==> src/rtl/iaaa_ctrl_pkg.sv <==
// Shared definitions for the IAAA microsequencer.
// Holds the state encoding, opcodes, register-file indices, ALU codes and the
// registered control-word layout with its per-state decode.
package iaaa_ctrl_pkg;

    typedef logic [3:0] state_t;

    localparam state_t ST_IDLE  = 4'd0;
    localparam state_t ST_F_AR  = 4'd1;
    localparam state_t ST_F_MEM = 4'd2;
    localparam state_t ST_F_IR  = 4'd3;
    localparam state_t ST_DEC   = 4'd4;
    localparam state_t ST_X_AR  = 4'd5;
    localparam state_t ST_X_MRD = 4'd6;
    localparam state_t ST_X_WB  = 4'd7;
    localparam state_t ST_X_MWR = 4'd8;
    localparam state_t ST_X_ALU = 4'd9;
    localparam state_t ST_X_JMP = 4'd10;
    localparam state_t ST_HALT  = 4'd11;
    localparam state_t ST_ERR   = 4'd12;

    localparam logic [3:0] OP_NOP   = 4'd0;
    localparam logic [3:0] OP_LOAD  = 4'd1;
    localparam logic [3:0] OP_STORE = 4'd2;
    localparam logic [3:0] OP_ADD   = 4'd3;
    localparam logic [3:0] OP_SUB   = 4'd4;
    localparam logic [3:0] OP_INC   = 4'd5;
    localparam logic [3:0] OP_JMP   = 4'd6;
    localparam logic [3:0] OP_JMPZ  = 4'd7;
    localparam logic [3:0] OP_END   = 4'd15;

    localparam logic [4:0] REG_AR   = 5'd0;
    localparam logic [4:0] REG_PC   = 5'd1;
    localparam logic [4:0] REG_AC   = 5'd2;
    localparam logic [4:0] REG_R    = 5'd3;
    localparam logic [4:0] REG_MIDR = 5'd18;
    localparam logic [4:0] REG_IR   = 5'd19;

    localparam logic [2:0] ALU_PASS = 3'd0;
    localparam logic [2:0] ALU_ADD  = 3'd1;
    localparam logic [2:0] ALU_SUB  = 3'd2;
    localparam logic [2:0] ALU_INC  = 3'd3;

    typedef struct packed {
        logic       wr_en;
        logic [4:0] wr_sel;
        logic [4:0] rd_sel;
        logic [2:0] alu_op;
        logic       pc_inc;
        logic       mem_rd;
        logic       mem_wr;
        logic       busy;
        logic       done;
        logic       error;
    } ctrl_t;

    function automatic logic [2:0] alu_of(input logic [3:0] op);
        case (op)
            OP_ADD:  return ALU_ADD;
            OP_SUB:  return ALU_SUB;
            OP_INC:  return ALU_INC;
            default: return ALU_PASS;
        endcase
    endfunction

    // Control word belonging to a state; op only matters for X_ALU.
    function automatic ctrl_t decode_ctrl(input state_t st, input logic [3:0] op);
        ctrl_t c;
        c      = '0;
        c.busy = 1'b1;
        case (st)
            ST_F_AR:  begin c.wr_en = 1'b1; c.wr_sel = REG_AR; c.rd_sel = REG_PC; end
            ST_F_MEM: c.mem_rd = 1'b1;
            ST_F_IR:  begin
                c.wr_en  = 1'b1;
                c.wr_sel = REG_IR;
                c.rd_sel = REG_MIDR;
                c.pc_inc = 1'b1;
            end
            ST_DEC:   c.busy = 1'b1;
            ST_X_AR:  begin c.wr_en = 1'b1; c.wr_sel = REG_AR; c.rd_sel = REG_MIDR; end
            ST_X_MRD: c.mem_rd = 1'b1;
            ST_X_WB:  begin c.wr_en = 1'b1; c.wr_sel = REG_AC; c.rd_sel = REG_MIDR; end
            ST_X_MWR: begin c.mem_wr = 1'b1; c.rd_sel = REG_AC; end
            ST_X_ALU: begin
                c.wr_en  = 1'b1;
                c.wr_sel = REG_AC;
                c.rd_sel = REG_R;
                c.alu_op = alu_of(op);
            end
            ST_X_JMP: begin c.wr_en = 1'b1; c.wr_sel = REG_PC; c.rd_sel = REG_MIDR; end
            ST_HALT:  begin c.busy = 1'b0; c.done = 1'b1; end
            ST_ERR:   begin c.busy = 1'b0; c.error = 1'b1; end
            default:  c.busy = 1'b0;
        endcase
        return c;
    endfunction

endpackage

==> src/rtl/iaaa_control_unit_if.sv <==
// Memory handshake between the microsequencer (master) and the memory
// interface (slave).
//   Mem_rd    : read request, address from AR
//   Mem_wr    : write request, address AR, data from MDR
//   Mem_ready : read data valid in MIDR / write accepted, this cycle
interface iaaa_control_unit_if;
    logic Mem_rd;
    logic Mem_wr;
    logic Mem_ready;

    modport master (output Mem_rd, output Mem_wr, input Mem_ready);
    modport slave (input Mem_rd, input Mem_wr, output Mem_ready);
endinterface

==> src/rtl/iaaa_mem_wait.sv <==
// Memory wait counter shared by every state that waits on Mem_ready.
//   Clock, Reset : core clock, synchronous active-high reset
//   start        : a wait state is active this cycle
//   clear        : memory answered this cycle
//   timeout      : this is the last cycle the request may stay unanswered
module iaaa_mem_wait #(
    parameter int unsigned MEM_TIMEOUT = 15,
    parameter int unsigned CNT_W       = 8
) (
    input  logic Clock,
    input  logic Reset,
    input  logic start,
    input  logic clear,
    output logic timeout
);

    localparam logic [CNT_W-1:0] LAST = CNT_W'(MEM_TIMEOUT - 1);
    localparam logic [CNT_W-1:0] MAX  = {CNT_W{1'b1}};

    logic [CNT_W-1:0] cnt_q;

    // Counter holds the number of cycles already spent waiting; it saturates.
    always_ff @(posedge Clock) begin
        if (Reset || clear || !start) begin
            cnt_q <= '0;
        end else if (cnt_q != MAX) begin
            cnt_q <= cnt_q + CNT_W'(1);
        end
    end

    assign timeout = start && (cnt_q >= LAST);

endmodule

==> src/rtl/iaaa_control_unit.sv <==
// IAAA microsequencer: fetch/decode/execute driving the register-file write
// decoder, read mux, ALU op, PC increment and memory strobes.
//   Clock, Reset  : core clock, synchronous active-high reset
//   Start         : level start in IDLE, rising edge restarts from HALT
//   IR_out        : opcode from the instruction register
//   Z_flag        : registered ALU zero flag
//   mem_bus       : Mem_rd / Mem_wr / Mem_ready handshake
//   WR_en, WR_sel : write strobe and register index
//   RD_sel        : register driven onto the bus
//   ALU_op, PC_inc: datapath controls
//   Busy, Done, Error : status
// All outputs are registered from the next state, so they line up with the
// state they belong to.
module iaaa_control_unit
    import iaaa_ctrl_pkg::*;
#(
    parameter int unsigned MEM_TIMEOUT = 15,
    parameter int unsigned CNT_W       = 8
) (
    input  logic                 Clock,
    input  logic                 Reset,
    input  logic                 Start,
    input  logic [3:0]           IR_out,
    input  logic                 Z_flag,
    iaaa_control_unit_if.master  mem_bus,
    output logic                 WR_en,
    output logic [4:0]           WR_sel,
    output logic [4:0]           RD_sel,
    output logic [2:0]           ALU_op,
    output logic                 PC_inc,
    output logic                 Busy,
    output logic                 Done,
    output logic                 Error
);

    state_t state_q, state_d;
    ctrl_t  ctrl_q;
    logic   start_q;
    logic   wait_active;
    logic   timeout;

    assign wait_active = (state_q == ST_F_MEM) || (state_q == ST_X_MRD) ||
                         (state_q == ST_X_MWR);

    iaaa_mem_wait #(
        .MEM_TIMEOUT (MEM_TIMEOUT),
        .CNT_W       (CNT_W)
    ) u_mem_wait (
        .Clock   (Clock),
        .Reset   (Reset),
        .start   (wait_active),
        .clear   (mem_bus.Mem_ready),
        .timeout (timeout)
    );

    always_comb begin
        state_d = state_q;
        case (state_q)
            ST_IDLE:  if (Start) state_d = ST_F_AR;
            ST_F_AR:  state_d = ST_F_MEM;
            ST_F_MEM: begin
                if (mem_bus.Mem_ready) state_d = ST_F_IR;
                else if (timeout)      state_d = ST_ERR;
            end
            ST_F_IR:  state_d = ST_DEC;
            ST_DEC: begin
                case (IR_out)
                    OP_NOP:                 state_d = ST_F_AR;
                    OP_LOAD, OP_STORE:      state_d = ST_X_AR;
                    OP_ADD, OP_SUB, OP_INC: state_d = ST_X_ALU;
                    OP_JMP:                 state_d = ST_X_JMP;
                    OP_JMPZ:                state_d = Z_flag ? ST_X_JMP : ST_F_AR;
                    OP_END:                 state_d = ST_HALT;
                    default:                state_d = ST_F_AR; // reserved opcodes
                endcase
            end
            // IR is not rewritten during execute, so the opcode is still valid here.
            ST_X_AR:  state_d = (IR_out == OP_STORE) ? ST_X_MWR : ST_X_MRD;
            ST_X_MRD: begin
                if (mem_bus.Mem_ready) state_d = ST_X_WB;
                else if (timeout)      state_d = ST_ERR;
            end
            ST_X_MWR: begin
                if (mem_bus.Mem_ready) state_d = ST_F_AR;
                else if (timeout)      state_d = ST_ERR;
            end
            ST_X_WB, ST_X_ALU, ST_X_JMP: state_d = ST_F_AR;
            ST_HALT:  if (Start && !start_q) state_d = ST_F_AR;
            ST_ERR:   state_d = ST_ERR;
            default:  state_d = ST_IDLE;
        endcase
    end

    always_ff @(posedge Clock) begin
        if (Reset) begin
            state_q <= ST_IDLE;
            ctrl_q  <= '0;
            start_q <= 1'b0;
        end else begin
            state_q <= state_d;
            ctrl_q  <= decode_ctrl(state_d, IR_out);
            start_q <= Start;
        end
    end

    assign WR_en          = ctrl_q.wr_en;
    assign WR_sel         = ctrl_q.wr_sel;
    assign RD_sel         = ctrl_q.rd_sel;
    assign ALU_op         = ctrl_q.alu_op;
    assign PC_inc         = ctrl_q.pc_inc;
    assign mem_bus.Mem_rd = ctrl_q.mem_rd;
    assign mem_bus.Mem_wr = ctrl_q.mem_wr;
    assign Busy           = ctrl_q.busy;
    assign Done           = ctrl_q.done;
    assign Error          = ctrl_q.error;

endmodule

==> src/flat_wrapper.sv <==
// flat-port wrapper written by rule: the top's interface ports become plain ports
module iaaa_control_unit_flat import iaaa_ctrl_pkg::*;
#(
    parameter int unsigned MEM_TIMEOUT = 15,
    parameter int unsigned CNT_W       = 8
)
  (Clock, Reset, Start, IR_out, Z_flag, WR_en, WR_sel, RD_sel, ALU_op, PC_inc, Busy, Done, Error, mem_bus_Mem_rd, mem_bus_Mem_wr, mem_bus_Mem_ready);
  iaaa_control_unit_if mem_bus_i ();
  input  logic Clock;
  input  logic Reset;
  input  logic Start;
  input  logic [3:0] IR_out;
  input  logic Z_flag;
  output logic WR_en;
  output logic [4:0] WR_sel;
  output logic [4:0] RD_sel;
  output logic [2:0] ALU_op;
  output logic PC_inc;
  output logic Busy;
  output logic Done;
  output logic Error;
  output wire logic [$bits(mem_bus_i.Mem_rd)-1:0] mem_bus_Mem_rd;
  output wire logic [$bits(mem_bus_i.Mem_wr)-1:0] mem_bus_Mem_wr;
  input wire logic [$bits(mem_bus_i.Mem_ready)-1:0] mem_bus_Mem_ready;
  assign mem_bus_Mem_rd = mem_bus_i.Mem_rd;
  assign mem_bus_Mem_wr = mem_bus_i.Mem_wr;
  assign mem_bus_i.Mem_ready = mem_bus_Mem_ready;
  iaaa_control_unit #(.MEM_TIMEOUT(MEM_TIMEOUT), .CNT_W(CNT_W)) u_core (.Clock(Clock), .Reset(Reset), .Start(Start), .IR_out(IR_out), .Z_flag(Z_flag), .mem_bus(mem_bus_i), .WR_en(WR_en), .WR_sel(WR_sel), .RD_sel(RD_sel), .ALU_op(ALU_op), .PC_inc(PC_inc), .Busy(Busy), .Done(Done), .Error(Error));
endmodule
==> config.mk <==
export PLATFORM = asap7
export DESIGN_NAME = iaaa_control_unit_flat
export DESIGN_NICKNAME = d
export VERILOG_FILES = /design/src/rtl/iaaa_ctrl_pkg.sv /design/src/rtl/iaaa_control_unit_if.sv /design/src/rtl/iaaa_mem_wait.sv /design/src/rtl/iaaa_control_unit.sv /design/src/flat_wrapper.sv
export SDC_FILE = /design/constraint.sdc
export NUM_CORES = 1
export LEC_CHECK = 0
export ABC_CLOCK_PERIOD_IN_PS = 814
export BUFFER_PORTS_ARGS = -buffer_cell BUFx2_ASAP7_75t_R
export CORE_ASPECT_RATIO = 0.8
export CORE_UTILIZATION = 30
export CORNER = TC
export CTS_BUF_LIST = BUFx2_ASAP7_75t_R BUFx4_ASAP7_75t_R BUFx8_ASAP7_75t_R
export DETAILED_ROUTE_END_ITERATION = 12
export PLACE_DENSITY_LB_ADDON = 0.08
export SLEW_MARGIN = 5
export SYNTH_ARGS = -nofsm -noshare
export SYNTH_HDL_FRONTEND = slang
export SYNTH_SLANG_ARGS = --single-unit
==> constraint.sdc <==
# times in ps, capacitances in fF
create_clock -name Clock -period 814 [get_ports Clock]
set_clock_uncertainty 5 [all_clocks]
set_input_delay 0 -clock Clock [delete_from_list [all_inputs] [get_ports Clock]]
set_output_delay 0 -clock Clock [all_outputs]
set_load 2 [all_outputs]
; ---- Word-level counts from Yosys, hierarchy flattened
; Cells that the tools add are included.
; Widths: inputs -> output; s select.
[classes]
n_addsub = 1
order_cmp = 1
eq_ne = 33
muxes = 19
bitwise_logic = 1
reduce_logical = 18
[op_table]
columns = op, count
row1 = $eq 4x3->1 const B, 12
row2 = $eq 4x4->1 const B, 11
row3 = $pmux 4 s11, 1
row4 = $mux 4, 8
row5 = $eq 4x2->1 const B, 6
row6 = $pmux 6 s4, 1
row7 = $pmux 4 s5, 1
row8 = $pmux 5 s4, 1
row9 = $eq 4x1->1 const B, 3
row10 = $reduce_or 10->1, 1
row11 = $reduce_or 2->1, 5
row12 = $add 8x1->8 const B, 1
row13 = $ge 8x4->1 const B, 1
row14 = $ne 8x8->1 const B, 1
row15 = $mux 1, 6
row16 = $pmux 2 s3, 1
row17 = $reduce_or 3->1, 2
row18 = $logic_not 4->1, 1
row19 = $logic_or 1x1->1, 4
row20 = $reduce_or 4->1, 1
row21 = $logic_and 1x1->1, 2
row22 = $logic_not 1->1, 2
row23 = $not 1->1, 1
[totals]
register_bits = 33
input_bits = 9
out_inout_bits = 20
elab_cells = 86

; ---- Depth between registers and ports, before layout
; Gate-level depths: netlist (run 1).
[depth]
word_depth = 10
ltp_mapped = 8
ltp_nobuf = 7

; ---- Cells and area by module
; From an unflattened synthesis (run 1), not the netlist that was laid out.
[hier_totals]
cells_unflattened = 193
hier_area_um2 = 23.357
[modules_own_cells]
columns = module, n_inst, cells_per_inst, area_each_um2, seq_area_each_um2
row1 = iaaa_control_unit, 1, 152, 17.933, 5.832
row2 = iaaa_mem_wait, 1, 41, 5.424, 2.333

; ---- Least setup slack after synthesis (run 1)
; OpenSTA, ideal clock, no wires.
[synth_path]
kind = reg-to-reg
startpoint = register u_core.u_mem_wait.cnt_q[1]
endpoint = register u_core.ctrl_q (netlist bit u_core.ALU_op[0])
setup_ps = 20.5
arrival_ps = 305.1
required_time_ps = 788.5
path_slack_ps = 483.4
path_stages_with_launch = 8
n_path_buf = 0
period_less_slack_ps = 330.6
path_cell_list = DFFHQNx1 -> OR3x1 -> AND2x2 -> OA211x2 -> OR4x1 -> INVx1 -> AND4x1 -> AND4x2
[synth_between]
elab_chain_cells = 8
elab_cells_between_ends = 10
[synth_rtl]
columns = element, line
row1 = from (decl), iaaa_mem_wait.sv:20  ; logic [CNT_W-1:0] cnt_q;
row2 = from (signal assigned), iaaa_mem_wait.sv:27  ; cnt_q <= cnt_q + CNT_W'(1);
row3 = $ge 8x4->1 *, iaaa_mem_wait.sv:31  ; assign timeout = start && (cnt_q >= LAST);
row4 = $logic_and 1x1->1 *, iaaa_mem_wait.sv:31
row5 = $mux 4 *, "iaaa_control_unit.sv:63, iaaa_control_unit.sv:81, iaaa_control_unit.sv:85"
row6 = "$mux 4, on equally long branches", "iaaa_control_unit.sv:84, iaaa_control_unit.sv:62, iaaa_control_unit.sv:80"
row7 = $pmux 4 s11 *, iaaa_control_unit.sv:58  ; case (state_q)
row8 = $eq 4x4->1 *, iaaa_ctrl_pkg.sv:71  ; case (st)
row9 = $not 1->1 (no line) *, n/a
row10 = $reduce_or 2->1 (no line) *, n/a
row11 = to (signal assigned), iaaa_control_unit.sv:101  ; ctrl_q <= decode_ctrl(state_d, IR_out);
row12 = to (decl), iaaa_control_unit.sv:37  ; ctrl_t ctrl_q;
; Every way passes the cells marked *; elsewhere a longest branch is shown, timed or not.
; A chain may end at the register's enable or synchronous reset.

; ---- Worst setup path after layout (run 1)
[layout_path]
startpoint = register u_core.state_q[2]
endpoint = register u_core.ctrl_q (netlist bit u_core.ALU_op[1])
[layout_between]
elab_chain_cells = 10
elab_cells_between_ends = 27
[layout_rtl]
columns = element, line
row1 = from (decl), iaaa_control_unit.sv:36  ; state_t state_q, state_d;
row2 = from (signal assigned), iaaa_control_unit.sv:100  ; state_q <= state_d;
row3 = $eq 4x2->1 / $eq 4x3->1 (equally long branches), "iaaa_control_unit.sv:42, iaaa_control_unit.sv:58"
row4 = $logic_or 1x1->1 (2 in a row), iaaa_control_unit.sv:42  ; assign wait_active = (state_q == ST_F_MEM) || (state_q == ST_X_MRD) ||
row5 = $logic_and 1x1->1, iaaa_mem_wait.sv:31
row6 = $mux 4, "iaaa_control_unit.sv:63, iaaa_control_unit.sv:81, iaaa_control_unit.sv:85"
row7 = "$mux 4, on equally long branches", "iaaa_control_unit.sv:84, iaaa_control_unit.sv:62, iaaa_control_unit.sv:80"
row8 = $pmux 4 s11 *, iaaa_control_unit.sv:58
row9 = $eq 4x4->1 *, iaaa_ctrl_pkg.sv:71
row10 = $not 1->1 (no line) *, n/a
row11 = $reduce_or 2->1 (no line) *, n/a
; Marked as above.

==> impl_results.md, run 1 <==
* Status: finished, final reports clean
* Post-synth top area cell: DFFHQNx1
* Worst Setup Start Kind: flop
* #FFs+latches synth at 28
* Worst-Skew Late Latency at between 50 and 60 ps
* Worst path cell trace: INVx2 -> OR5x1 -> OA211x2 -> OA211x2 -> NOR3x2 -> AND4x1 -> AND4x2 -> BUFx2
* Sequential fraction of the synthesis area at 0.3581
* Effective utilization at floorplan at 0.3103
* Ant. Diodes at 0
* Vias after detailed routing at 1,697
* WL per Instance at roughly 1.6 µm
* Vias in the first global route at 1,619
* Critical path class: flop to flop
* CTS Buf Count at 3
* CTS Sinks at 28
* Die X at 11.75 µm
* Max VDD drop at about 0.60 mV
* Slowest CP cell: DFFHQNx1
* Clk slew on worst S/H paths at 53 ps
* HPWL reported at the end of detailed placement at between 300 and 400 µm
* Floorplan row count at 28
* Worst-margin pin slew at approximately 110 ps
* Share of layout cells above drive strength 1 at 0.4395
* CP Max Fanout at 14
* Area of the die at 115.1 µm²
* Final setup fails at 0
* WP data required at 853 ps
* I/O Pins at 29
* CP max stage delay at 108 ps
* Avg Vias per Cell at 6.082
* Fin crit period at 403.5 ps
* Die span in y at 9.798 µm
* YS warnings at 1
* CTS tree: done
* Post CTS Setup Buffer Count at 0
* Crit path DAT at 443 ps
* Top cell type's share of synthesized area at 0.3581
* First-pass GRT wire length at 752 µm
* Synth top cells by count: 28 x DFFHQNx1, 24 x INVx1, 17 x AND2x2, 16 x AND3x1
* Hold WC Path Type: primary input to flop
* Core box area at 73.48 µm²
* Residual DRC count at 0
* Cell Area, Synth at 22.80 µm²
* Top-count cell post-synth: DFFHQNx1
* Fmax at 2.478 GHz
* Area Growth Syn to Fin at 16.88%
* Family with the most delay on the worst path: simple AND/OR/NAND/NOR gates
* Slew Limit Fails at 0
* Initial drt markers at 67
* Count of final hold-check violations at 0
* Syn Inst Count at 188
* Setup TNS at 0 ps
* Initial DRT Pass Iterations at 3
* Final critical-path share of the clock period at 0.4957
* RSZ-0062 raised after global routing: no
* Placed cell areas at 25.12 µm²
* Gr usage total at 0.05024
* M2 Wirelength at 206 µm
* Static Leak at 24.16 nW
* Buf+Inv Stages, Crit Path at 2
* Critical Path End Type: flop
* Main synth FF type: DFFHQNx1
* H-Tree Depth at 1
* Main area contributors after synthesis: DFFHQNx1 36%, AND2x2 6.5%, AND3x1 6.1%
* M4 routed WL at 35 µm
* Gpl congestion at 0.5234
* Avg Synthesized Cell Area at ~0.12 µm²
* Port bufs at 23
* Max Cap Viol at 0
* Crit path top cell by count: OA211x2
* Count of cell types in the netlist at 30
* Relative slew slack at 0.6434
* Longest Clk Path Bufs at 2
* Post-route cell area at 26.65 µm²
* Detail Route M3 WL at 201 µm
* Gr ovfl total at 0
* ANT nets after route at 0
* Root Buffer Master: BUFx2
* Wirelength, routed at around 460 µm
* Synth async-reset ratio at 0
* Fin nets at 233
* PwrDens at 2978 nW/µm²
* Largest net degree at the start of global routing at 17
==> layout by cell type (no fill, tap or decap), drive strengths merged, types with 8 or more instances in the layout <==
cell / count
OA211: 10
INV: 29
DFFHQN: 28
AND2: 17
NAND2: 8
OR4: 9
AND3: 17
OA21: 8
BUF: 43
==> worst min-delay path, stage by stage <==
cell and delay [ps]:
BUFx2 15, BUFx2 19, BUFx2 18, AND2x2 18
BUFx2 17
==> timing repair <==
action	in CTS	in global routing
resized for setup	0	0
endpoints found under the hold margin	16	0
hold buffers	17	0
==> per-layer routing <==
| metal | vias up | global-route usage | part of all wire |
|---|---|---|---|
| M3 | 85 | 0.09370 | 0.44 |
| M7 | - | 0 | 0 |
| M5 | 0 | 0.01149 | 0.024 |
| M4 | 17 | 0.01618 | 0.077 |
| M6 | 0 | 0 | 0 |
| M1 | 697 | - | - |
| M2 | 898 | 0.1234 | 0.45 |
==> flip-flops by register name (all words and copies together), names as in the netlist <==
name and count:
u_core.u_mem_wait.cnt_q 8, u_core.mem_bus.Mem_rd 1, u_core.state_q 4, u_core.WR_sel 3
u_core.WR_en 1, u_core.PC_inc 1, u_core.mem_bus.Mem_wr 1, u_core.Error 1
u_core.start_q 1, u_core.RD_sel 3, u_core.Busy 1, u_core.Done 1
u_core.ALU_op 2
==> kinds of logic (layout without fill, tap and decap cells) <==
logic type,count (synthesis),after routing,synth area share
buf+inv,41,72,0.1074
flops,28,28,0.3581
compound gates,36,36,0.1790
other cells,1,5,0.001918
simple gates,78,78,0.3254
xor+xnor,4,4,0.02813
==> cell type report <==
class	count	area (µm²)
repair buffers	40	2.916
flip-flops and latches	28	8.165
multi-input cells	118	12.15
clock buffers	3	0.2187
fillers	377	46.83
tie cells	5	0.2187
well taps	56	1.633
inverters	28	1.283
clock inverters	1	0.07290
==> power by group <==
group          leakage (nW)  total (mW)  internal, mW  switching [mW]
combinational          17.7      0.0177       0.00852         0.00912
sequential             6.18      0.0443        0.0427         0.00161
clock                 0.281      0.0174       0.00440          0.0130
==> through the flow <==
| stage | power [mW] | hold slack [ps] | instances | util | setup slack, ps |
|---|---|---|---|---|---|
| floorplan | 0.06054 | -5.144 | 192 | - | 483.4 |
| global placement | 0.06277 | 18.86 | 258 | 0.3419 | 432.2 |
| detailed placement | 0.06277 | 19.12 | 258 | 0.3419 | 426.3 |
| CTS | 0.08022 | 1.958 | 279 | 0.3627 | 412.0 |
| global route | 0.08234 | 3.509 | 279 | 0.3627 | 400.0 |
| finish | 0.07936 | 4.611 | 279 | 0.3627 | 410.5 |
==> worst paths after layout <==
path                                            startpoint                    endpoint  slack, ps  cells after the start
worst max-delay path                     u_core.state_q[2]            u_core.ALU_op[1]        410                      8
worst min-delay path                                 Start              u_core.start_q          5                      5
worst max register to register           u_core.state_q[2]            u_core.ALU_op[1]        410                      8
worst min register to register  u_core.u_mem_wait.cnt_q[7]  u_core.u_mem_wait.cnt_q[7]         56                      1
Power figures use the tool's default switching activity.
==> inputs of run 2 (changes only) <==
ABC_AREA = 1   (was not set)
ABC_CLOCK_PERIOD_IN_PS = 390   (was 814)
clock period = 390 ps   (was 814 ps; I/O delays follow)
==> run 2 against run 1 <==
  * Sequential power grew 110%
  * Total power rose by 120%
  * Fmax increased by 10%
  * Cell count grew 16%
  * Critical endpoint is now u_core.ALU_op[0]
  * Flip-flop and latch count is the same
  * Die area grew 9.5%
==> impl_results.md, run 2 <==
* Initial DRT Pass Iterations at 2
* Fmax at 2.726 GHz
* Hold WC Path Type: primary input to flop
* Main area contributors after synthesis: DFFHQNx1 32%, NOR2x1 13%, NAND2x1 10%
* Die X at 12.30 µm
* HPWL reported at the end of detailed placement at 341 µm
* Effective utilization at floorplan at 0.3067
* Area of the die at 126.0 µm²
* Slowest CP cell: DFFHQNx1
* FF-to-FF path depth at 12
* CP max stage delay at 104 ps
* Area Growth Syn to Fin at 16.88%
* Final setup fails at 0
* Hold path cells at 5
* I/O Pins at 29
* Largest registers: u_core.u_mem_wait.cnt_q (8), u_core.state_q (4)
* Fin nets at 274
* Count of final hold-check violations at 0
* Critical Path End Type: flop
* Clk pwr share at 0.190
* WL per Instance at approximately 1.3 µm
* Final Util at 0.3584
* YS warnings at 1
* GR Util M4 at 0.01660
* WP data required at 427 ps
* Grt M3 use at 0.07524
* Port bufs at 23
* CTS tree: done
* Synth top cells by count: 41 x INVx1, 38 x NOR2x1, 29 x NAND2x1, 28 x DFFHQNx1, 12 x AND2x2
* Commonest cells after routing, fill and taps aside: 42 x BUFx2, 41 x INVx1, 38 x NOR2x1
* Busiest layer in global routing: M2
* Syn Inst Count at 223
* Reg power frac at 0.534
* Residual DRC count at 0
* Cell Area, Synth at 25.49 µm²
* Fin crit period at 366.9 ps
* Root Buffer Master: BUFx2
* Max Cap Viol at 0
* Sequential fraction of the synthesis area at 0.3204
* CP Max Fanout at 6
* #FFs+latches synth at 28
* M2 Resource Use GR at 0.1035
* Max VDD drop at approximately 1.4 mV
* Post CTS Setup Buffer Count at 0
* CTS Sinks at 28
* Final critical-path share of the clock period at 0.9407
* Largest Register: u_core.u_mem_wait.cnt_q
* Worst R2R Start: u_core.state_q[2]
* Flip-flop count of the largest register after layout at 8
* Gpl congestion at 0.4921
* Setup TNS at 0 ps
* Worst path cell trace: INVx8 -> NOR2x2 -> NAND2x2 -> AOI21x1 -> NAND2x1 -> NAND2x1 -> OAI21x1 -> NOR2x2 -> NAND2x1 -> OR3x1 -> AOI21x1 -> BUFx2
* Hold Path End: u_core.ALU_op[0]
* Share of layout cells above drive strength 1 at 0.2928
* R2r setup slk at 23 ps
* Hold Slack at 2.604 ps
* Floorplan row count at 30
* Avg Synthesized Cell Area at about 0.11 µm²
* Count of cell types in the netlist at 32
* Leading cell type in the layout, fill and taps excluded: BUFx2
* Worst-margin pin slew at 104.5 ps
* Top-count cell post-synth: INVx1
* Largest net degree at the start of global routing at 15
* Worst-Skew Late Latency at ~52 ps
* Main synth FF type: DFFHQNx1
* Core box area at approximately 83 µm²
* Gr usage total at 0.04276
* Static Leak at 26.10 nW
* Avg Vias per Cell at 5.068
* Vias after detailed routing at 1,637
* Critical path class: flop to flop
* H-Tree Depth at 1
* Ant. Diodes at 0
* CTS Buf Count at 3
* RSZ-0062 raised after global routing: no
* Crit path top cell by count: NAND2x1
* Slew Limit Fails at 0
* First-pass GRT wire length at 686 µm
* Clk slew on worst S/H paths at 47 ps
* Crit path DAT at 404 ps
* PwrDens at 5817 nW/µm²
* Gr ovfl total at 0
* Internal at 0.1161 mW
* Die span in y at 10.24 µm
* Top cell type's share of synthesized area at 0.3204
* Psw at 0.05711 mW
* Synth async-reset ratio at 0
* Power share of the combinational group at 0.275
* Sw frac at 0.3296
* Initial drt markers at 27
* Post-synth top area cell: DFFHQNx1
* Vias in the first global route at 1,619
* Worst reg2reg endpoint: u_core.ALU_op[0]
* Min-Delay Startpoint: IR_out[3]
* Worst Setup Start Kind: flop
* Longest Clk Path Bufs at 2
* Status: finished, final reports clean
* Relative slew slack at 0.6733
* Wirelength, routed at 404 µm
* ANT nets after route at 0
## run 2: cell count changes after synthesis, moves of 4 or more
cell     delta
INVx1      +17
OR2x2       -4
NOR2x2      +4
BUFx2       -5
AND2x2      -5
OA211x2     -9
AND3x1      -9
NAND2x1    +22
AOI21x1     +4
AND4x1      -4
NOR2x1     +31
OR4x1       -9
## run 2: per-layer routing
layer | vias to the layer above | wire, µm | part of all wire
M7 | - | 0 | 0
M1 | 747 | - | -
M4 | 10 | 37 | 0.092
M2 | 822 | 187 | 0.46
M6 | 0 | 0 | 0
M3 | 58 | 168 | 0.42
M5 | 0 | 10 | 0.025
## run 2: cell type report
| class | count | area, µm² |
|---|---|---|
| tie | 5 | 0.2187 |
| timing repair buffer | 40 | 2.931 |
| sequential | 28 | 8.165 |
| fill | 411 | 53.32 |
| multi-input combinational | 141 | 14.33 |
| tap | 60 | 1.750 |
| clock buffer | 3 | 0.2187 |
| inverter | 46 | 2.172 |
## run 2: how the worst max path moves through the flow
stage                      start                to  slack [ps]  depth (start not counted)
6_report       u_core.state_q[2]  u_core.ALU_op[0]          23                         12
5_1_grt        u_core.state_q[2]  u_core.ALU_op[0]           7                         12
4_1_cts        u_core.state_q[2]  u_core.ALU_op[0]          21                         12
3_5_place_dp   u_core.state_q[2]  u_core.ALU_op[0]          43                         11
3_3_place_gp   u_core.state_q[2]  u_core.ALU_op[0]          44                         11
2_1_floorplan  u_core.state_q[0]  u_core.ALU_op[0]          77                         10
## run 2: cell families (layout without fill, tap and decap cells)
group                     count (synthesis)  count (layout)  share of synthesized area
DFF                                      28              28                     0.3204
buffers and inverters                    53              89                     0.1156
AOI/OAI and AO/OA                        33              33                     0.1465
other                                     1               5                   0.001716
and+or+nand+nor                         107             107                     0.4096
xor gates and xnor gates                  1               1                   0.006293
## run 2: worst max-delay path, delay by kind of cell (launching register included)
kind / cells / cell delay (ps)
buffers and inverters: 2 / 36
AOI/OAI and AO/OA: 3 / 66
DFF: 1 / 104
and+or+nand+nor: 7 / 144
## run 2: repair_timing
action / 4_1_cts / 5_1_grt
endpoints found under the hold margin: 11 / 0
resized for setup: 0 / 0
hold buffers: 16 / 0
## run 2: power by group through the flow
stage	logic [mW]	clock network [mW]	registers, mW
global placement	0.0462	0	0.0967
CTS	0.0483	0.0349	0.0926
global route	0.0506	0.0372	0.0929
detailed placement	0.0457	0	0.0967
finish	0.0477	0.0330	0.0926
floorplan	0.0391	0	0.0959
## run 2: metrics by stage
stage                     cell area [µm²]  setup WS [ps]  power, mW  instances
after floorplan                     25.66          77.18     0.1349        227
after global placement              28.40          43.83     0.1429        304
after detailed placement            28.40          42.71     0.1423        304
after CTS                           29.79          20.76     0.1758        323
after global routing                29.79          6.541     0.1807        323
final                               29.79          23.13     0.1733        323
==> inputs of run 3 (changes only) <==
ABC_AREA = not set   (was 1)
==> run 3 against run 2 <==
  * The run now ends with negative hold slack unresolved
  * Core utilization rose by 0.73 points
  * Total power fell by 0.17%
  * Critical path depth fell by 4
  * Via count rose by 1.6%
  * Critical path type unchanged
  * Combinational power fell by 20%
  * First-iteration DRC count rose by 67%
  * Fmax fell by 3.1%
  * Non-clock buffer count rose by 1
  * Flip-flop and latch count did not move
  * Sequential share of layout area rose by 3.0 points
  * Clock power rose by 31%
  * Critical endpoint unchanged
  * Sequential power fell by 1%
==> impl_results.md, run 3 (synthesis gave the netlist of run 1 again) <==
* Status: complete, but fails checks
* Failing checks: negative hold slack
* Residual DRC count at 0
* Max Cap Viol at 0
* Initial drt markers at between 40 and 50
* CP Max Fanout at 9
* Sw frac at 0.2832
* Inst Count DP at 260
* Psw at 0.04897 mW
* Clk slew on worst S/H paths at 51 ps
* Area Growth Syn to Fin at 17.84%
* R2r setup slk at 11 ps
* Count of final hold-check violations at 2
* Commonest cells after routing, fill and taps aside: 42 x BUFx2, 27 x DFFHQNx1, 24 x INVx1
* Port bufs at 23
* Setup TNS at 0 ps
* Hold WC Path Type: primary input to flop
* Slew Limit Fails at 0
* Die span in y at 9.798 µm
* Relative slew slack at 0.6975
* Setup ws final at between 10 and 15 ps
* Fillers at 399
* Final setup fails at 0
* Reg power frac at 0.529
* Non-Filler Instances at 280
* Gr ovfl total at 0
* Wirelength, routed at 433 µm
* Worst Setup Start Kind: flop
* Clk pwr share at 0.250
* Vias after detailed routing at 1,664
* CTS tree: done
* Initial DRT Pass Iterations at 2
* Ant. Diodes at 0
* Longest Clk Path Bufs at 2
* Critical path class: flop to flop
* Detail Route M3 WL at 188 µm
* M4 routed WL at roughly 37 µm
* Largest net degree at the start of global routing at 16
* Avg Vias per Cell at 5.943
* Overall power at 0.1730 mW
* I/O Pins at 29
* Floorplan row count at 28
* First-pass GRT wire length at 715 µm
* PwrDens at 6437 nW/µm²
* RSZ-0062 raised after global routing: no
* Post-place setup slack at 30.95 ps
* Largest registers: u_core.u_mem_wait.cnt_q (8), u_core.state_q (4)
* HPWL reported at the end of detailed placement at 346.2 µm
* Power share of the combinational group at 0.222
* Core box area at 73.48 µm²
* Critical Path End Type: flop
* Hold Slack at -0.7838 ps
* Crit path DAT at 421 ps
* Gpl congestion at 0.5289
* Effective utilization at floorplan at 0.3103
* WP data required at 433 ps
* Flip-flop count of the largest register after layout at 8
* Static Leak at 24.66 nW
* Area of the multi-input gates at 12.15 µm²
* Final Util at 0.3657
* CTS Buf Count at 3
* ANT nets after route at 0
* Leading cell type in the layout, fill and taps excluded: BUFx2
* Fmax at 2.641 GHz
* Post-route cell area at approximately 27 µm²
* Root Buffer Master: BUFx2
* Post CTS Setup Buffer Count at 0
* Worst-Skew Late Latency at 53 ps
* Fin crit period at 378.7 ps
* Max VDD drop at roughly 1.8 mV
* Share of layout cells above drive strength 1 at 0.4464
* WL per Instance at between 1.5 and 2 µm
* Area of the die at 115.1 µm²
* Die X at 11.75 µm
* Internal at about 0.12 mW
* Largest Register: u_core.u_mem_wait.cnt_q
* M2 Wirelength at about 190 µm
* Gr usage total at 0.04710
* Fin nets at 234
* Vias in the first global route at 1,598
* Worst-margin pin slew at 96.80 ps
* Final critical-path share of the clock period at 0.9710
* Storage cell area at 8.179 µm²
* H-Tree Depth at 1
* CTS Sinks at 28
* Placed cell areas at between 20 and 30 µm²
==> run 3: cell count changes in the layout (fill, tap and decap cells not counted), moves of 4 or more <==
cell,before,now
AND3x1,7,16
NOR2x2,4,0
AND2x2,12,17
NOR2x1,38,7
NAND2x1,29,7
AOI21x1,8,4
AND4x1,1,5
INVx1,41,24
OR4x1,0,9
OA211x2,1,10
OR2x2,1,5
==> run 3: area by class of cell <==
cell class	instances	share of cell area
Multi-Input combinational cell	118	0.4520
Sequential cell	28	0.3044
Timing Repair Buffer	41	0.1123
Tap cell	56	0.06077
Inverter	28	0.04775
Clock buffer	4	0.01465
Tie cell	5	0.008139
==> run 3: timing repair <==
action	in CTS	in global routing
gates resized for setup	0	1
setup endpoints to repair	0	2
endpoints found under the hold margin	11	0
hold buffers	16	0
==> run 3: critical path, stage by stage (launching register included) <==
cell      delay [ps]
DFFHQNx1          91
INVx2             32
NOR2x1            25
OA211x2           41
OR4x1             52
INVx1             29
AND4x1            42
AND4x2            37
BUFx2             18
==> run 3: layer usage <==
layer,track usage,share of wire,up-vias
M1,-,-,699
M2,0.1163,0.45,868
M3,0.08489,0.43,80
M4,0.01688,0.085,17
M5,0.01220,0.032,0
M6,0,0,0
M7,0,0,-
==> run 3: worst paths after layout <==
path | cells after the start | start | to
min reg2reg | 1 | u_core.u_mem_wait.cnt_q[7] | u_core.u_mem_wait.cnt_q[7]
min | 5 | Reset | u_core.mem_bus.Mem_wr
max reg2reg | 8 | u_core.state_q[3] | u_core.ALU_op[0]
max | 8 | u_core.state_q[3] | u_core.ALU_op[0]
==> run 3: power groups by stage <==
stage	registers [mW]	logic (mW)	clock network, mW
2_1_floorplan	0.0942	0.0321	0
3_3_place_gp	0.0953	0.0364	0
3_5_place_dp	0.0954	0.0361	0
4_1_cts	0.0914	0.0384	0.0439
5_1_grt	0.0918	0.0401	0.0460
6_report	0.0914	0.0383	0.0432
